<file path="src/rtl/tuner_lock_ctrl.sv">
// Sequences a tuner_search_phy sweep, picks a peak by policy and publishes its tune code; re-searches periodically.
// Trigger/peaks use val/rdy handshakes; a disable seen in WAIT still drains the pending peak list before idling.
module tuner_lock_ctrl #(
  parameter int DAC_WIDTH   = 8,
  parameter int ADC_WIDTH   = 8,
  parameter int NUM_TARGET  = 4,
  parameter int TIMER_WIDTH = 16,
  parameter int MAX_RETRY   = 3
) (
  input  logic                                  i_clk,
  input  logic                                  i_rst,
  input  logic                                  i_cfg_en,
  input  logic                                  i_cfg_mode,
  input  logic [$clog2(NUM_TARGET)-1:0]         i_cfg_target_idx,
  input  logic [TIMER_WIDTH-1:0]                i_cfg_retune_period,
  output logic                                  o_search_trig_val,
  input  logic                                  i_search_trig_rdy,
  input  logic                                  i_search_peaks_val,
  output logic                                  o_search_peaks_rdy,
  input  logic [NUM_TARGET-1:0][DAC_WIDTH-1:0]  i_ring_tune_peaks,
  input  logic [NUM_TARGET-1:0][ADC_WIDTH-1:0]  i_pwr_detected_peaks,
  input  logic [$clog2(NUM_TARGET)-1:0]         i_ring_tune_peaks_cnt,
  output logic                                  o_lock_val,
  output logic [DAC_WIDTH-1:0]                  o_lock_tune,
  output logic [ADC_WIDTH-1:0]                  o_lock_pwr,
  output logic                                  o_lock_fail,
  output logic [$clog2(MAX_RETRY+1)-1:0]        o_retry_cnt,
  output logic [2:0]                            o_state
);
  localparam int IDX_W = $clog2(NUM_TARGET);
  localparam int RTY_W = $clog2(MAX_RETRY + 1);

  typedef enum logic [2:0] {
    S_IDLE = 3'd0, S_TRIG = 3'd1, S_WAIT = 3'd2, S_SELECT = 3'd3, S_LOCKED = 3'd4, S_FAIL = 3'd5
  } state_t;

  state_t                               state_q, state_d;
  logic                                 lock_val_q, lock_val_d;
  logic [DAC_WIDTH-1:0]                 lock_tune_q, lock_tune_d;
  logic [ADC_WIDTH-1:0]                 lock_pwr_q, lock_pwr_d;
  logic                                 lock_fail_q, lock_fail_d;
  logic [RTY_W-1:0]                     retry_q, retry_d;
  logic [TIMER_WIDTH-1:0]               timer_q, timer_d;
  logic                                 dis_q, dis_d;
  logic [NUM_TARGET-1:0][DAC_WIDTH-1:0] tune_q, tune_d;
  logic [NUM_TARGET-1:0][ADC_WIDTH-1:0] pwr_q, pwr_d;
  logic [IDX_W-1:0]                     cnt_q, cnt_d;

  logic                                 sel_ok;
  logic [IDX_W-1:0]                     sel_idx;
  logic [ADC_WIDTH-1:0]                 best_pwr;
  logic [RTY_W-1:0]                     retry_inc;

  // Strict '>' keeps the lowest index on equal power.
  always_comb begin
    sel_ok   = 1'b0;
    sel_idx  = '0;
    best_pwr = '0;
    if (!i_cfg_mode) begin
      for (int i = 0; i < NUM_TARGET; i++) begin
        if (i < int'(cnt_q) && (!sel_ok || pwr_q[i] > best_pwr)) begin
          sel_ok   = 1'b1;
          sel_idx  = IDX_W'(i);
          best_pwr = pwr_q[i];
        end
      end
    end else begin
      sel_ok  = (i_cfg_target_idx < cnt_q);
      sel_idx = i_cfg_target_idx;
    end
  end

  assign retry_inc = (retry_q == RTY_W'(MAX_RETRY)) ? retry_q : retry_q + RTY_W'(1);

  always_ff @(posedge i_clk) begin
    if (i_rst) begin
      state_q     <= S_IDLE;
      lock_val_q  <= 1'b0;
      lock_tune_q <= '0;
      lock_pwr_q  <= '0;
      lock_fail_q <= 1'b0;
      retry_q     <= '0;
      timer_q     <= '0;
      dis_q       <= 1'b0;
      tune_q      <= '0;
      pwr_q       <= '0;
      cnt_q       <= '0;
    end else begin
      state_q     <= state_d;
      lock_val_q  <= lock_val_d;
      lock_tune_q <= lock_tune_d;
      lock_pwr_q  <= lock_pwr_d;
      lock_fail_q <= lock_fail_d;
      retry_q     <= retry_d;
      timer_q     <= timer_d;
      dis_q       <= dis_d;
      tune_q      <= tune_d;
      pwr_q       <= pwr_d;
      cnt_q       <= cnt_d;
    end
  end

  always_comb begin
    state_d = state_q;
    case (state_q)
      S_IDLE:   if (i_cfg_en) state_d = S_TRIG;
      S_TRIG: begin
        if (i_search_trig_rdy) state_d = S_WAIT;
        else if (!i_cfg_en)    state_d = S_IDLE;
      end
      S_WAIT:   if (i_search_peaks_val) state_d = (dis_q || !i_cfg_en) ? S_IDLE : S_SELECT;
      S_SELECT: begin
        if (!i_cfg_en)                         state_d = S_IDLE;
        else if (sel_ok)                       state_d = S_LOCKED;
        else if (retry_inc == RTY_W'(MAX_RETRY)) state_d = S_FAIL;
        else                                   state_d = S_TRIG;
      end
      S_LOCKED: begin
        if (!i_cfg_en)                         state_d = S_IDLE;
        else if (timer_q == TIMER_WIDTH'(1))   state_d = S_TRIG;
      end
      S_FAIL:   if (!i_cfg_en) state_d = S_IDLE;
      default:  state_d = S_IDLE;
    endcase
  end

  always_comb begin
    lock_val_d  = lock_val_q;
    lock_tune_d = lock_tune_q;
    lock_pwr_d  = lock_pwr_q;
    lock_fail_d = lock_fail_q;
    retry_d     = retry_q;
    timer_d     = timer_q;
    dis_d       = 1'b0;
    tune_d      = tune_q;
    pwr_d       = pwr_q;
    cnt_d       = cnt_q;

    // A disable arriving with (or after) an accepted trigger is remembered until the peak list drains.
    if (state_q == S_TRIG && i_search_trig_rdy) dis_d = !i_cfg_en;
    if (state_q == S_WAIT && !i_search_peaks_val) dis_d = dis_q || !i_cfg_en;

    if (state_q == S_IDLE && state_d == S_TRIG) begin
      lock_fail_d = 1'b0;
      retry_d     = '0;
    end
    if (state_q == S_WAIT && state_d == S_SELECT) begin
      tune_d = i_ring_tune_peaks;
      pwr_d  = i_pwr_detected_peaks;
      cnt_d  = i_ring_tune_peaks_cnt;
    end
    if (state_q == S_SELECT && i_cfg_en) begin
      if (sel_ok) begin
        lock_tune_d = tune_q[sel_idx];
        lock_pwr_d  = pwr_q[sel_idx];
        lock_val_d  = 1'b1;
        retry_d     = '0;
        timer_d     = i_cfg_retune_period;
      end else begin
        retry_d = retry_inc;
      end
    end
    if (state_q == S_LOCKED && timer_q != '0) timer_d = timer_q - TIMER_WIDTH'(1);
    if (state_d == S_FAIL) lock_fail_d = 1'b1;
    if (state_d == S_IDLE || state_d == S_FAIL) lock_val_d = 1'b0;
  end

  always_comb begin
    o_search_trig_val  = (state_q == S_TRIG);
    o_search_peaks_rdy = (state_q == S_WAIT);
    o_lock_val         = lock_val_q;
    o_lock_tune        = lock_tune_q;
    o_lock_pwr         = lock_pwr_q;
    o_lock_fail        = lock_fail_q;
    o_retry_cnt        = retry_q;
    o_state            = state_q;
  end
endmodule

</file>
<file path="config.mk">
export PLATFORM = asap7
export DESIGN_NAME = tuner_lock_ctrl
export DESIGN_NICKNAME = d
export VERILOG_FILES = /design/src/rtl/tuner_lock_ctrl.sv
export SDC_FILE = /design/constraint.sdc
export NUM_CORES = 1
export LEC_CHECK = 0
export BUFFER_PORTS_ARGS = -buffer_cell BUFx4_ASAP7_75t_R
export CAP_MARGIN = 5
export CORE_MARGIN = 2.5
export CORE_UTILIZATION = 30
export CORNER = TC
export CTS_CLUSTER_DIAMETER = 8
export DETAILED_ROUTE_END_ITERATION = 10
export PLACE_DENSITY = 0.6
export SYNTH_ARGS = -nofsm -noshare
export SYNTH_HDL_FRONTEND = slang
export SYNTH_SLANG_ARGS = --single-unit
</file>
<file path="constraint.sdc">
# times in ps, capacitances in fF
create_clock -name i_clk -period 630 [get_ports i_clk]
set_input_delay 189 -clock i_clk [delete_from_list [all_inputs] [get_ports i_clk]]
set_output_delay 189 -clock i_clk [all_outputs]
set_load 0.5 [all_outputs]
</file>
# Yosys cells after proc, flatten, opt, wreduce, memory -nomap -nowiden
# Index checks and enable logic that the tools add are counted.
# Widths: inputs -> output; s select.
word_totals:
  register_bits: 106
  out_inout_bits: 25
  inputBits: 90
op_classes:
  n_mux: 39
  n_reduce_logical: 26
  order_cmp: 7
  n_eq_ne: 11
  addsub: 2
op_table:
  columns: ["cell", "count"]
  rows:
  - ["$mux 16", 3]
  - ["$mux 8", 6]
  - ["$bmux 8 s2", 2]
  - ["$mux 3", 9]
  - ["$pmux 3 s6", 1]
  - ["$eq 16x1->1 const B", 1]
  - ["$gt 8x8->1", 2]
  - ["$reduce_bool 16->1", 1]
  - ["$sub 16x1->16 const B", 1]
  - ["$mux 2", 7]
  - ["$mux 1", 11]
  - ["$eq 3x2->1 const B", 3]
  - ["$eq 3x3->1 const B", 3]
  - ["$logic_and 1x1->1", 8]
  - ["$reduce_bool 2->1", 4]
  - ["$eq 3x1->1 const B", 2]
  - ["$logic_not 3->1", 2]
  - ["$eq 2x2->1 const B", 2]
  - ["$logic_not 1->1", 4]
  - ["$logic_or 1x1->1", 4]
  - ["$lt 1x2->1 const A", 2]
  - ["$reduce_and 2->1", 2]
  - ["$lt 2x3->1 const B", 1]
  - ["$add 2x1->2 const B", 1]
  - ["other kinds (3)", 3]

# Longest topological paths before layout
# Gate-level depths: netlist of run 1.
depth:
  word_depth: 20
  depth_mapped: 18
  mapped_depth_nobuf: 13

# Worst setup path before layout of run 1
# Ideal clock, no wire load.
synth_timing:
  kind: "flip-flop to flip-flop"
  startpoint: "reg pwr_q[14] in the netlist's numbering"
  endpoint: "reg lock_pwr_q[4], in the netlist o_lock_pwr[4]"
  required_ps: 609.9
  setup_time_ps: 20.1
  stages_incl_launch_ff: 17
  arrival_ps: 540.8
  path_slack_ps: 69.0
  synth_period_minus_slack_ps: 561.0
  path_buffers: 3
  cell_sequence: "DFFHQNx1 > INVx1 > AO22x1 > AO221x1 > OR5x1 > AO32x1 > BUFx6f > OR2x2 > BUFx6f > OA211x2 > AOI21x1 > AND4x2 > AOI221x1 > BUFx3 > OA211x2 > AOI21x1 > OA211x2"
synth_via:
  elab_chain_cells: 12
  elab_cells_between_ends: 19
  cone_classes: "order compare: 2; mux: 11; reduce/logical: 6"
synth_rtl:
  columns: ["element", "line", "text"]
  rows:
  - ["start, declared", "46", "logic [NUM_TARGET-1:0][ADC_WIDTH-1:0] pwr_q, pwr_d;"]
  - ["start signal, assigned", "98", "pwr_q <= pwr_d;"]
  - ["$gt 8x8->1", "61", "if (i < int'(cnt_q) && (!sel_ok || pwr_q[i] > best_pwr)) begin"]
  - ["$logic_or 1x1->1", "61", null]
  - ["$logic_and 1x1->1", "61", null]
  - ["$mux 8 or $mux 1 (tied branches)", "61", null]
  - ["$mux 8 or $mux 1 (tied branches)", "59", "if (!i_cfg_mode) begin"]
  - ["$gt 8x8->1 or $logic_not 1->1 (tied branches)", "61", null]
  - ["$logic_or 1x1->1", "61", null]
  - ["$logic_and 1x1->1", "61", null]
  - ["$mux 2", "61", null]
  - ["$mux 2", "59", null]
  - ["$bmux 8 s2", "155", "lock_pwr_d = pwr_q[sel_idx];"]
  - ["$mux 8 (implied by the code)", "155", null]
  - ["end signal, assigned", "92", "lock_pwr_q <= lock_pwr_d;"]
  - ["end, declared", "40", "logic [ADC_WIDTH-1:0] lock_pwr_q, lock_pwr_d;"]
# Parallel ways exist; a longest one is shown, timed or not. The select of a mux whose other input is x is not followed.
# A chain may end at the register's enable or synchronous reset.

# Worst setup path after layout of run 1
layout_timing:
  startpoint: "reg cnt_q[0]"
  endpoint: "reg lock_tune_q[5], in the netlist o_lock_tune[5]"
layout_via:
  elab_chain_cells: 15
  elab_cells_between_ends: 28
  cone_classes: "order compare: 6; mux: 15; reduce/logical: 7"
layout_rtl:
  columns: ["element", "line", "text"]
  rows:
  - ["start, declared", "47", "logic [IDX_W-1:0] cnt_q, cnt_d;"]
  - ["start signal, assigned", "99", "cnt_q <= cnt_d;"]
  - ["$lt 1x2->1", "61", null]
  - ["$mux 8 or $mux 1 (tied branches)", "61", null]
  - ["$mux 8 or $mux 1 (tied branches)", "59", null]
  - ["$gt 8x8->1 or $logic_not 1->1 (tied branches)", "61", null]
  - ["$logic_or 1x1->1", "61", null]
  - ["$logic_and 1x1->1", "61", null]
  - ["$mux 8 or $mux 1 (tied branches)", "61", null]
  - ["$mux 8 or $mux 1 (tied branches)", "59", null]
  - ["$gt 8x8->1 or $logic_not 1->1 (tied branches)", "61", null]
  - ["$logic_or 1x1->1", "61", null]
  - ["$logic_and 1x1->1", "61", null]
  - ["$mux 2", "61", null]
  - ["$mux 2", "59", null]
  - ["$bmux 8 s2", "154", "lock_tune_d = tune_q[sel_idx];"]
  - ["$mux 8 (implied by the code)", "154", null]
  - ["end signal, assigned", "91", "lock_tune_q <= lock_tune_d;"]
  - ["end, declared", "39", "logic [DAC_WIDTH-1:0] lock_tune_q, lock_tune_d;"]
# Parallel ways exist; a longest one is shown, timed or not. The select of a mux whose other input is x is not followed.

==> summary.md, run 1 <==
| Metric | Value |
|---|---|
| Gr ovfl total | 0 |
| Max-cap violations | 0 |
| Worst skew pair latency | 71 ps |
| Syn nets | 795 |
| Via-to-Cell Ratio | 7.58 |
| Die Ht | 22.3 um |
| Asr flop ratio synth | 0% |
| RR Endpoint | o_lock_tune[5] |
| Clock transition at path regs | 33 ps |
| Total core area | 293 um2 |
| Final nets | 874 |
| Worst slew pin tran | 260 ps |
| M3 WL | 1.09 mm |
| TritonRoute pass-1 iters | 4 |
| Post-route M2 wirelength | 937 um |
| Worst path arrival time | 673 ps |
| Clock sink total | 106 |
| Relative slew slack | 18.7% |
| HP Class | register to register |
| Worst-path cell chain | AND2x4, NOR2x2, AO221x1, OR5x1, AO32x1, NOR2x2, AO211x2, OA211x2, AND4x2, AO221x2, AO21x2, AOI21x1, OA211x2 |
| Final Cycle Share | 96.1% |
| Post-CTS Setup Inserts | 0 |
| Layout overhead on the synthesized area | 15.7% |
| All-Layer GR Usage | 5.71% |
| Post-Layout Inst Area | 104 um2 |
| Worst Min Path Start | o_retry_cnt[0] |
| DRC violations left | 0 |
| Final GP Congestion | 0.543 |
| Final std cells w/o fill | 915 |
| Vias in the first global route | 6344 |
| Share of layout cells above drive strength 1 | 45.0% |
| Die ar. | 498 um2 |
| Cell Area, Synth | 89.9 um2 |
| ANT nets after route | 0 |
| Post-synth cell types | 43 |
| PwrDens | 3820 mW/mm2 |
| Crit path largest cell delay | 86 ps |
| Root Buffer Master | BUFx4 |
| Final setup vio count | 0 |
| Hold endpoint | o_retry_cnt[0] |
| Port bufs | 114 |
| Hold Path Cell Cnt | 2 |
| Post-Place Cells | 899 |
| Fin Setup TNS | 0 ps |
| Drt first-iter violations | 164 |
| Final hold vios | 0 |
| Final period demand of the worst path | 606 ps |
| Hpwl dp | 1.81 mm |
| DIE WIDTH | 22.3 um |
| Status | completed |
| Total leakage power | 108 nW |
| Post-Place Cell Area | 101 um2 |
| TritonCTS clock tree | done |
| Slowest cell on the critical path | DFFHQNx1 |
| Critical R2R Launch | cnt_q[0] |
| Kind of critical path | register to register |
| Max VDD drop | 1.24 mV |
| Routed len/inst | 2.65 um |
| Largest net degree at the start of global routing | 75 |
| Diode count | 0 |
| F_max | 1650 MHz |
| IO Pins | 115 |
| CP startpoint kind | register |
| Worst Skew | 5.77 ps |
| Final Max Tran Viols | 0 |
| Critical path peak fanout | 14 |
| DRT Wirelength | 2.43 mm |
| CTS Buf Count | 9 |
| Rows | 63 |
| Max clock buf depth | 2 |
| Post-synthesis register bit count | 106 |
| H-tree level count | 3 |
| Initial Util | 30.7% |
| DR vias | 6937 |
| RSZ-0062 raised after global routing | no |
| Fill count | 1456 |
| Detail Route M4 WL | 239 um |
| Gate Count Post-Synth | 705 |
| Top FF cell, synth | DFFHQNx1 |
| Post-synthesis sequential area ratio | 34.4% |
| Req. time, crit path | 697 ps |
| Worst R2R Path Depth | 13 |
| Synth warn | 1 |
| R2R Setup Slk | 24 ps |
| First-pass GRT wire length | 3.61 mm |
| Crit. End Element | register |
| Synth Area per Inst | 0.127 um2 |
==> routing by layer <==
| layer | GRT usage, % | vias to the layer above | part of all wire, % |
|---|---|---|---|
| M1 | - | 2717 | - |
| M2 | 12.2 | 3754 | 39 |
| M3 | 10.4 | 359 | 45 |
| M4 | 2.65 | 107 | 9.8 |
| M5 | 2.85 | 0 | 6.5 |
| M6 | 0 | 0 | 0 |
| M7 | 0 | - | 0 |
==> worst max-delay path by stage <==
| stage | startpoint | to |
|---|---|---|
| 2_1_floorplan | pwr_q[14] | o_lock_pwr[4] |
| 3_3_place_gp | cnt_q[1] | o_lock_tune[1] |
| 3_5_place_dp | cnt_q[1] | o_lock_pwr[0] |
| 4_1_cts | cnt_q[1] | o_lock_tune[5] |
| 5_1_grt | cnt_q[0] | o_lock_tune[5] |
| 6_report | cnt_q[0] | o_lock_tune[5] |
==> cell families after synthesis <==
logic type,Yosys count,synth area share [%]
xor gates and xnor gates,5,0.892
buffers and inverters,110,8.32
adders and majority gates,1,0.146
AOI/OAI and AO/OA,298,37.4
DFF,106,34.4
and+or+nand+nor,185,18.9
==> critical path: cells and delay by family, from the launching register on <==
family | cells | cell delay, ps
AOI/OAI and AO/OA | 8 | 318
DFF | 1 | 86
and+or+nand+nor | 5 | 190
==> report_power, final <==
part / internal, W / switching (W) / total, W
registers: 0.000201 / 0.00000282 / 0.000204
clock network: 0.0000704 / 0.0000739 / 0.000144
logic: 0.0000276 / 0.0000213 / 0.0000490
==> repair_timing <==
item | CTS | global route
gates resized for setup | 0 | 1
hold buffers | 0 | 0
setup endpoints to repair | 0 | 2
endpoints found under the hold margin | 0 | 0
==> flip-flops by register name, summed over array words and instances, names as in the netlist <==
signal / count
cnt_q: 2
dis_q: 1
o_lock_fail: 1
o_lock_pwr: 8
o_lock_tune: 8
o_lock_val: 1
o_retry_cnt: 2
o_state: 3
pwr_q: 32
timer_q: 16
tune_q: 32
==> final cells by class <==
type	count	area (um2)	share of cell area, %
Multi-Input combinational cell	489	51.5	49.5
Sequential cell	106	30.9	29.7
Timing Repair Buffer	126	12.7	12.3
Tap cell	126	3.67	3.53
Inverter	52	2.29	2.20
Clock buffer	13	2.11	2.03
Clock inverter	3	0.758	0.729
==> placed cells by master (no fill, tap or decap), types with 3 or more instances in the layout <==
cell,instances
AND2x2,24
AND3x1,23
AND4x1,8
AO211x2,3
AO21x1,52
AO21x2,3
AO221x1,6
AO22x1,5
AO32x1,11
AOI21x1,38
BUFx3,11
BUFx4,123
DFFHQNx1,105
INVx1,51
NAND2x1,68
NOR2x1,12
OA211x2,103
OA21x2,57
OAI21x1,10
OR2x2,4
OR3x1,30
OR4x1,4
XOR2x2,3
==> metrics by stage <==
stage	hold slack [ps]	setup WS (ps)	power [W]	utilization, %
3_5_place_dp	65.7	29.2	0.000262	34.5
3_3_place_gp	64.9	33.1	0.000262	34.5
5_1_grt	67.1	5.08	0.000409	35.5
4_1_cts	65.4	24.5	0.000400	35.5
2_1_floorplan	62.5	69.0	0.000243	-
6_report	64.7	24.4	0.000397	35.5
==> Yosys cell counts (2+ instances only) <==
cell      instances  area [um2]
DFFHQNx1        106        30.9
OA211x2         103        12.0
NAND2x1          68        5.95
OA21x2           57        5.82
AO21x1           52        4.55
INVx1            52        2.27
BUFx2            45        3.28
AOI21x1          38        4.43
OR3x1            30        2.62
AND2x2           24        2.10
AND3x1           23        2.01
NOR2x1           12        1.05
AO32x1           11        1.28
OAI21x1          10        1.17
AND4x1            8       0.816
BUFx6f            7        1.02
AO221x1           6       0.875
AO22x1            5       0.656
OR2x2             4       0.350
OR4x1             4       0.408
AO211x2           3       0.700
AO21x2            3       0.306
BUFx3             3       0.262
XOR2x2            3       0.481
AND2x4            2       0.292
AND5x1            2       0.233
AO31x2            2       0.467
AOI211x1          2       0.350
BUFx12f           2       0.525
NAND3x1           2       0.321
NOR2x2            2       0.292
OR5x1             2       0.233
XNOR2x2           2       0.321
(Power assumes the default switching activity.)
==> inputs of run 2 (changes only) <==
ABC_AREA = 1   (was not set)
PLACE_DENSITY = 0.59   (was 0.6)
==> summary.md, run 2 <==
| Metric | Value |
|---|---|
| DRT Wirelength | 2.53 mm (+4.1%) |
| CP most frequent cell | AOI21x1 |
| Fin Setup TNS | 0 ps (unchanged) |
| Final GP Congestion | 0.514 (-5.2%) |
| Commonest non-fill, non-tap cell in the layout | BUFx4 |
| Largest net degree at the start of global routing | 55 (-27%) |
| Post-CTS Setup Inserts | 0 (unchanged) |
| Port bufs | 114 (unchanged) |
| Asr flop ratio synth | 0% (unchanged) |
| HP Class | register to register |
| Root Buffer Master | BUFx4 |
| # resized after CTS | 0 (unchanged) |
| Routed len/inst | 2.46 um (-7.4%) |
| Die Ht | 23.0 um (+3.2%) |
| Final setup vio count | 0 (unchanged) |
| Worst slew pin tran | 141 ps (-119 ps) |
| Critical Path Start | cnt_q[1] |
| Clock transition at path regs | 35 ps (+2 ps) |
| Req. time, crit path | 687 ps (-10 ps) |
| Via-to-Cell Ratio | 7.00 (-7.6%) |
| TritonRoute pass-1 iters | 4 (unchanged) |
| Drt first-iter violations | 147 (-10%) |
| TritonCTS clock tree | done |
| Hpwl dp | 1.93 mm (+6.3%) |
| # hold bufs at CTS | 0 (unchanged) |
| Largest regs | pwr_q: 32 flops, tune_q: 32 flops, timer_q: 16 flops |
| Slowest cell on the critical path | BUFx4 |
| Initial Util | 30.9% (+0.28 points) |
| Cell Area, Synth | 97.4 um2 (+8.4%) |
| Post-synthesis register bit count | 106 (unchanged) |
| Critical R2R Launch | cnt_q[1] |
| Status | completed |
| ANT nets after route | 0 (unchanged) |
| Final Cycle Share | 95.0% (-1.2 points) |
| DIE WIDTH | 23.0 um (+3.2%) |
| Largest cells by area after synthesis | DFFHQNx1 32%, AOI21x1 13%, OA21x2 7.8% |
| Worst Min Path Start | timer_q[12] |
| Crit. End Element | register |
| Area leader, netlist | DFFHQNx1 |
| Most frequent cells in the layout | 124 x BUFx4, 106 x DFFHQNx1, 105 x AOI21x1 |
| Diode count | 0 (unchanged) |
| Post-synthesis sequential area ratio | 31.7% (-2.7 points) |
| Worst skew pair latency | 73 ps (+2 ps) |
| Post-synth cell types | 35 (-19%) |
| Max VDD drop | 1.26 mV (+1.1%) |
| Share of layout cells above drive strength 1 | 34.5% (-11 points) |
| Relative slew slack | 55.9% (+37 points) |
| Most frequent cell after synthesis | DFFHQNx1 |
| Final hold vios | 0 (unchanged) |
| Buffers plus inverters on the worst setup path | 3 (+3) |
| Total core area | 315 um2 (+7.4%) |
| Layout overhead on the synthesized area | 16.3% |
| Syn nets | 888 (+12%) |
| Max clock buf depth | 2 (unchanged) |
| Final nets | 984 (+13%) |
| Rows | 65 (+3.2%) |
| H-tree level count | 3 (unchanged) |
| Synth warn | 1 (unchanged) |
| All-Layer GR Usage | 5.71% (about the same) |
| First-pass GRT wire length | 3.81 mm (+5.5%) |
| F_max | 1670 MHz (+1.2%) |
| Max-cap violations | 0 (unchanged) |
| Worst-path cell chain | BUFx3, AOI21x1, XOR2x2, NOR3x1, NAND2x1, OAI21x1, BUFx6f, NAND3x1, AOI21x1, NOR2x1, AND2x2, NAND2x1, OAI21x1, OAI21x1, BUFx4, AOI21x1, NOR2x1, AOI21x1, AOI21x1 |
| Critical path peak fanout | 32 (+18) |
| Worst Skew | 7.72 ps (+1.95 ps) |
| Kind of critical path | register to register |
| Fin Hold WS | 64.1 ps (-0.580 ps) |
| Crit path largest cell delay | 66 ps (-20 ps) |
| Total leakage power | 115 nW (+6.6%) |
| List of most frequent post-synthesis cells | 106 x DFFHQNx1, 105 x AOI21x1, 96 x INVx1, 74 x NAND2x1, 74 x OA21x2 |
| Die ar. | 530 um2 (+6.5%) |
| CP startpoint kind | register |
| RSZ-0062 raised after global routing | no |
| Gate Count Post-Synth | 798 (+13%) |
| Worst path top cell family by delay | compound AO/OA/AOI/OAI gates |
| PwrDens | 3420 mW/mm2 (-10%) |
| Worst path arrival time | 655 ps (-17 ps) |
| Gr ovfl total | 0 (unchanged) |
| Final period demand of the worst path | 598 ps (-7.27 ps) |
| Clock sink total | 106 (unchanged) |
| Top FF cell, synth | DFFHQNx1 |
| DRC violations left | 0 (unchanged) |
| CTS Buf Count | 9 (unchanged) |
| Share of the synthesized area in the top cell type | 31.7% (-2.7 points) |
| Final Max Tran Viols | 0 (unchanged) |
| DR vias | 7208 (+3.9%) |
| Vias in the first global route | 6670 (+5.1%) |
| Synth Area per Inst | 0.122 um2 (-4.3%) |
| IO Pins | 115 (unchanged) |
| Final Core Density | 36.0% (+0.51 points) |
[run 2: cell types whose count changed in the layout (fill, tap and decap cells not counted), moves of 9 or more]
| cell | previous run | this run |
|---|---|---|
| OA211x2 | 103 | 45 |
| NOR2x1 | 12 | 69 |
| OR3x1 | 30 | 7 |
| INVx1 | 51 | 94 |
| AO21x1 | 52 | 39 |
| OA21x2 | 57 | 74 |
| NAND3x1 | 2 | 16 |
| AOI21x1 | 38 | 105 |
| AND3x1 | 23 | 14 |
| OAI21x1 | 10 | 45 |
| NAND2x2 | 1 | 11 |
[run 2: path summary, 6_finish.rpt]
| kind | endpoint | slack, ps | cells after the start |
|---|---|---|---|
| setup / recovery | o_lock_tune[4] | 32 | 19 |
| hold / removal | timer_q[12] | 64 | 1 |
| setup reg to reg | o_lock_tune[4] | 32 | 19 |
| hold reg to reg | timer_q[12] | 64 | 1 |
[run 2: cell families (layout without fill, tap and decap cells)]
logic type / count (synthesis) / after routing / synth area share [%]
buffers and inverters: 146 / 247 / 8.73
flip-flops: 106 / 106 / 31.7
AND/OR/NAND/NOR: 220 / 220 / 22.2
XOR/XNOR: 8 / 8 / 1.33
AO/OA/AOI/OAI: 318 / 318 / 36.0
[run 2: final cells by class]
cell class / instances / area, um2
flip-flops and latches: 106 / 30.9
multi-input cells: 546 / 58.0
fillers: 1534 / 201
clock inverters: 5 / 1.20
repair buffers: 133 / 13.5
clock buffers: 11 / 1.47
inverters: 98 / 4.39
well taps: 130 / 3.79
[run 2: report_power, final]
group	switching [W]	internal, W	leakage (nW)
Clock	0.0000798	0.0000510	2.69
Combinational	0.0000269	0.0000260	89.6
Sequential	0.00000270	0.000201	23.2
[run 2: metrics by stage]
step | power [W] | instances | setup slack, ps | cell area [um2]
floorplan | 0.000246 | 798 | 83.8 | 97.4
global placement | 0.000266 | 1013 | 40.3 | 111
detailed placement | 0.000266 | 1013 | 37.1 | 111
CTS | 0.000390 | 1029 | 32.7 | 113
global route | 0.000397 | 1029 | 7.32 | 113
finish | 0.000387 | 1029 | 31.7 | 113
[run 2: metal layers]
metal  track usage [%]  vias up  share of wire (%)  routed length, um
M1                   -     2874                  -                  -
M2                12.7     3933                 41               1030
M3                10.4      320                 45               1130
M4                2.52       81                8.7                221
M5                2.31        0                5.9                149
M6                   0        0                  0                  0
M7                   0        -                  0                  0
==> inputs of run 3 (changes only) <==
GPL_TIMING_DRIVEN = 0   (was not set)
==> summary.md, run 3 (synthesized netlist as in run 2, its figures left out) <==
| Metric | Value |
|---|---|
| Req. time, crit path | 688 ps (+2 ps) |
| Max clock buf depth | 2 (unchanged) |
| Buffers plus inverters on the worst setup path | 4 (+1) |
| Total power | 0.000384 W (-0.83%) |
| Clock transition at path regs | 32 ps (-3 ps) |
| RSZ-0062 raised after global routing | no |
| Worst slew pin tran | 81.4 ps (-59.8 ps) |
| Most frequent cells in the layout | 123 x BUFx4, 106 x DFFHQNx1, 105 x AOI21x1 |
| Final nets | 1017 (+3.4%) |
| Gr ovfl total | 0 (unchanged) |
| Drt first-iter violations | 121 (-18%) |
| DIE WIDTH | 23.0 um (unchanged) |
| CTS Buf Count | 9 (unchanged) |
| Max VDD drop | 1.17 mV (-6.8%) |
| Detail Route M4 WL | 285 um (+29%) |
| Relative slew slack | 74.6% (+19 points) |
| Final Cycle Share | 94.6% (-0.40 points) |
| Post-route M2 wirelength | 1.02 mm (-0.78%) |
| Crit. End Element | register |
| Clock sink total | 106 (unchanged) |
| Largest regs | pwr_q: 32 flops, tune_q: 32 flops, timer_q: 16 flops |
| ANT nets after route | 0 (unchanged) |
| Routed len/inst | 2.54 um (+3.3%) |
| Diode count | 0 (unchanged) |
| Status | completed |
| TritonCTS clock tree | done |
| Worst path arrival time | 654 ps (about the same) |
| Commonest non-fill, non-tap cell in the layout | BUFx4 |
| Hpwl dp | 2.16 mm (+12%) |
| CP most frequent cell | AOI21x1 |
| CP startpoint kind | register |
| Share of layout cells above drive strength 1 | 36.5% (+2.0 points) |
| Rows | 65 (unchanged) |
| Largest net degree at the start of global routing | 19 (-65%) |
| Fin Hold WS | 64.1 ps (+0.0146 ps) |
| Total core area | 315 um2 (unchanged) |
| Die Ht | 23.0 um (unchanged) |
| # resized after CTS | 0 (unchanged) |
| Kind of critical path | register to register |
| Post-Place Cell Area | 113 um2 (+2.0%) |
| Port bufs | 114 (unchanged) |
| First-pass GRT wire length | 3.94 mm (+3.6%) |
| Fin Setup TNS | 0 ps (unchanged) |
| H-tree level count | 3 (unchanged) |
| Final setup vio count | 0 (unchanged) |
| Final Max Tran Viols | 0 (unchanged) |
| Critical path peak fanout | 10 (-69%) |
| Worst Skew | 6.43 ps (-1.29 ps) |
| Worst path top cell family by delay | compound AO/OA/AOI/OAI gates |
| IO Pins | 115 (unchanged) |
| Vias in the first global route | 6853 (+2.7%) |
| TritonRoute pass-1 iters | 4 (unchanged) |
| Max-cap violations | 0 (unchanged) |
| Final period demand of the worst path | 596 ps (-2.50 ps) |
| # hold bufs at CTS | 0 (unchanged) |
| Worst-path cell chain | BUFx6f, AOI21x1, XOR2x2, NAND3x1, NOR2x1, AOI21x1, BUFx6f, AOI21x1, OAI21x1, OAI21x1, NOR2x1, NAND2x1, OAI21x1, OAI21x1, NAND2x2, INVx4, BUFx12f, NAND2x2, AOI21x1, AOI21x1 |
| Final GP Congestion | 0.519 (+0.95%) |
| DR vias | 7402 (+2.7%) |
| Initial Util | 30.9% (unchanged) |
| Root Buffer Master | BUFx4 |
| Die ar. | 530 um2 (unchanged) |
| HP Class | register to register |
| Via-to-Cell Ratio | 6.98 (-0.41%) |
| DRT Wirelength | 2.69 mm (+6.5%) |
| DRC violations left | 0 (unchanged) |
| PwrDens | 3330 mW/mm2 (-2.5%) |
| Final hold vios | 0 (unchanged) |
| Worst skew pair latency | 73 ps (about the same) |
| Post-Layout Inst Area | 115 um2 (+1.8%) |
| Total leakage power | 119 nW (+3.1%) |
| M3 WL | 1.24 mm (+10%) |
| Layout overhead on the synthesized area | 18.4% |
| Slowest cell on the critical path | DFFHQNx1 |
| All-Layer GR Usage | 6.05% (+0.34 points) |
| Crit path largest cell delay | 76 ps (+10 ps) |
| F_max | 1680 MHz (+0.42%) |
## run 3: path summary, 6_finish.rpt
| check | from | to | slack (ps) | depth (start not counted) |
|---|---|---|---|---|
| setup reg to reg | cnt_q[1] | o_lock_tune[2] | 34 | 20 |
| hold reg to reg | timer_q[12] | timer_q[12] | 64 | 1 |
| hold / removal | timer_q[12] | timer_q[12] | 64 | 1 |
| setup / recovery | cnt_q[1] | o_lock_tune[2] | 34 | 20 |
## run 3: what timing repair did
item,in CTS,in global routing
setup buffers,0,4
setup endpoints to repair,0,10
hold endpoints to repair,0,0
## run 3: layout make-up
cell class / count / area (um2)
fillers: 1607 / 199
multi-input cells: 546 / 58.0
flip-flops and latches: 106 / 30.9
repair buffers: 118 / 12.0
inverters: 98 / 4.34
plain buffers: 48 / 4.16
well taps: 130 / 3.79
clock buffers: 10 / 1.36
clock inverters: 5 / 0.744
## run 3: per-layer routing
layer	up-vias	share of wire [%]	track usage, %
M1	2940	-	-
M2	4019	38	12.6
M3	358	46	11.6
M4	81	11	3.00
M5	2	5.3	2.34
M6	2	0	0
M7	-	0	0
## run 3: report_power, final
part           leakage [nW]  switching [W]  internal (W)  total (W)
Clock                  2.45      0.0000775     0.0000472   0.000125
Sequential             23.2     0.00000267      0.000201   0.000204
Combinational          93.3      0.0000285     0.0000273  0.0000559
Total                   119       0.000109      0.000275   0.000384
## run 3: stage by stage
stage	worst slack (ps)	instances	util [%]
5_1_grt	8.96	1061	36.6
3_5_place_dp	23.9	1042	35.8
3_3_place_gp	26.4	1042	35.8
6_report	34.2	1061	36.6
2_1_floorplan	83.8	798	-
4_1_cts	23.6	1057	36.5
## run 3: worst register-to-register path: cells and delay by family, from the launching register on
| kind | cells | stage delay (ps) |
|---|---|---|
| AND/OR/NAND/NOR | 6 | 126 |
| AO/OA/AOI/OAI | 9 | 216 |
| XOR/XNOR | 1 | 38 |
| flip-flops | 1 | 76 |
| buffers and inverters | 4 | 130 |
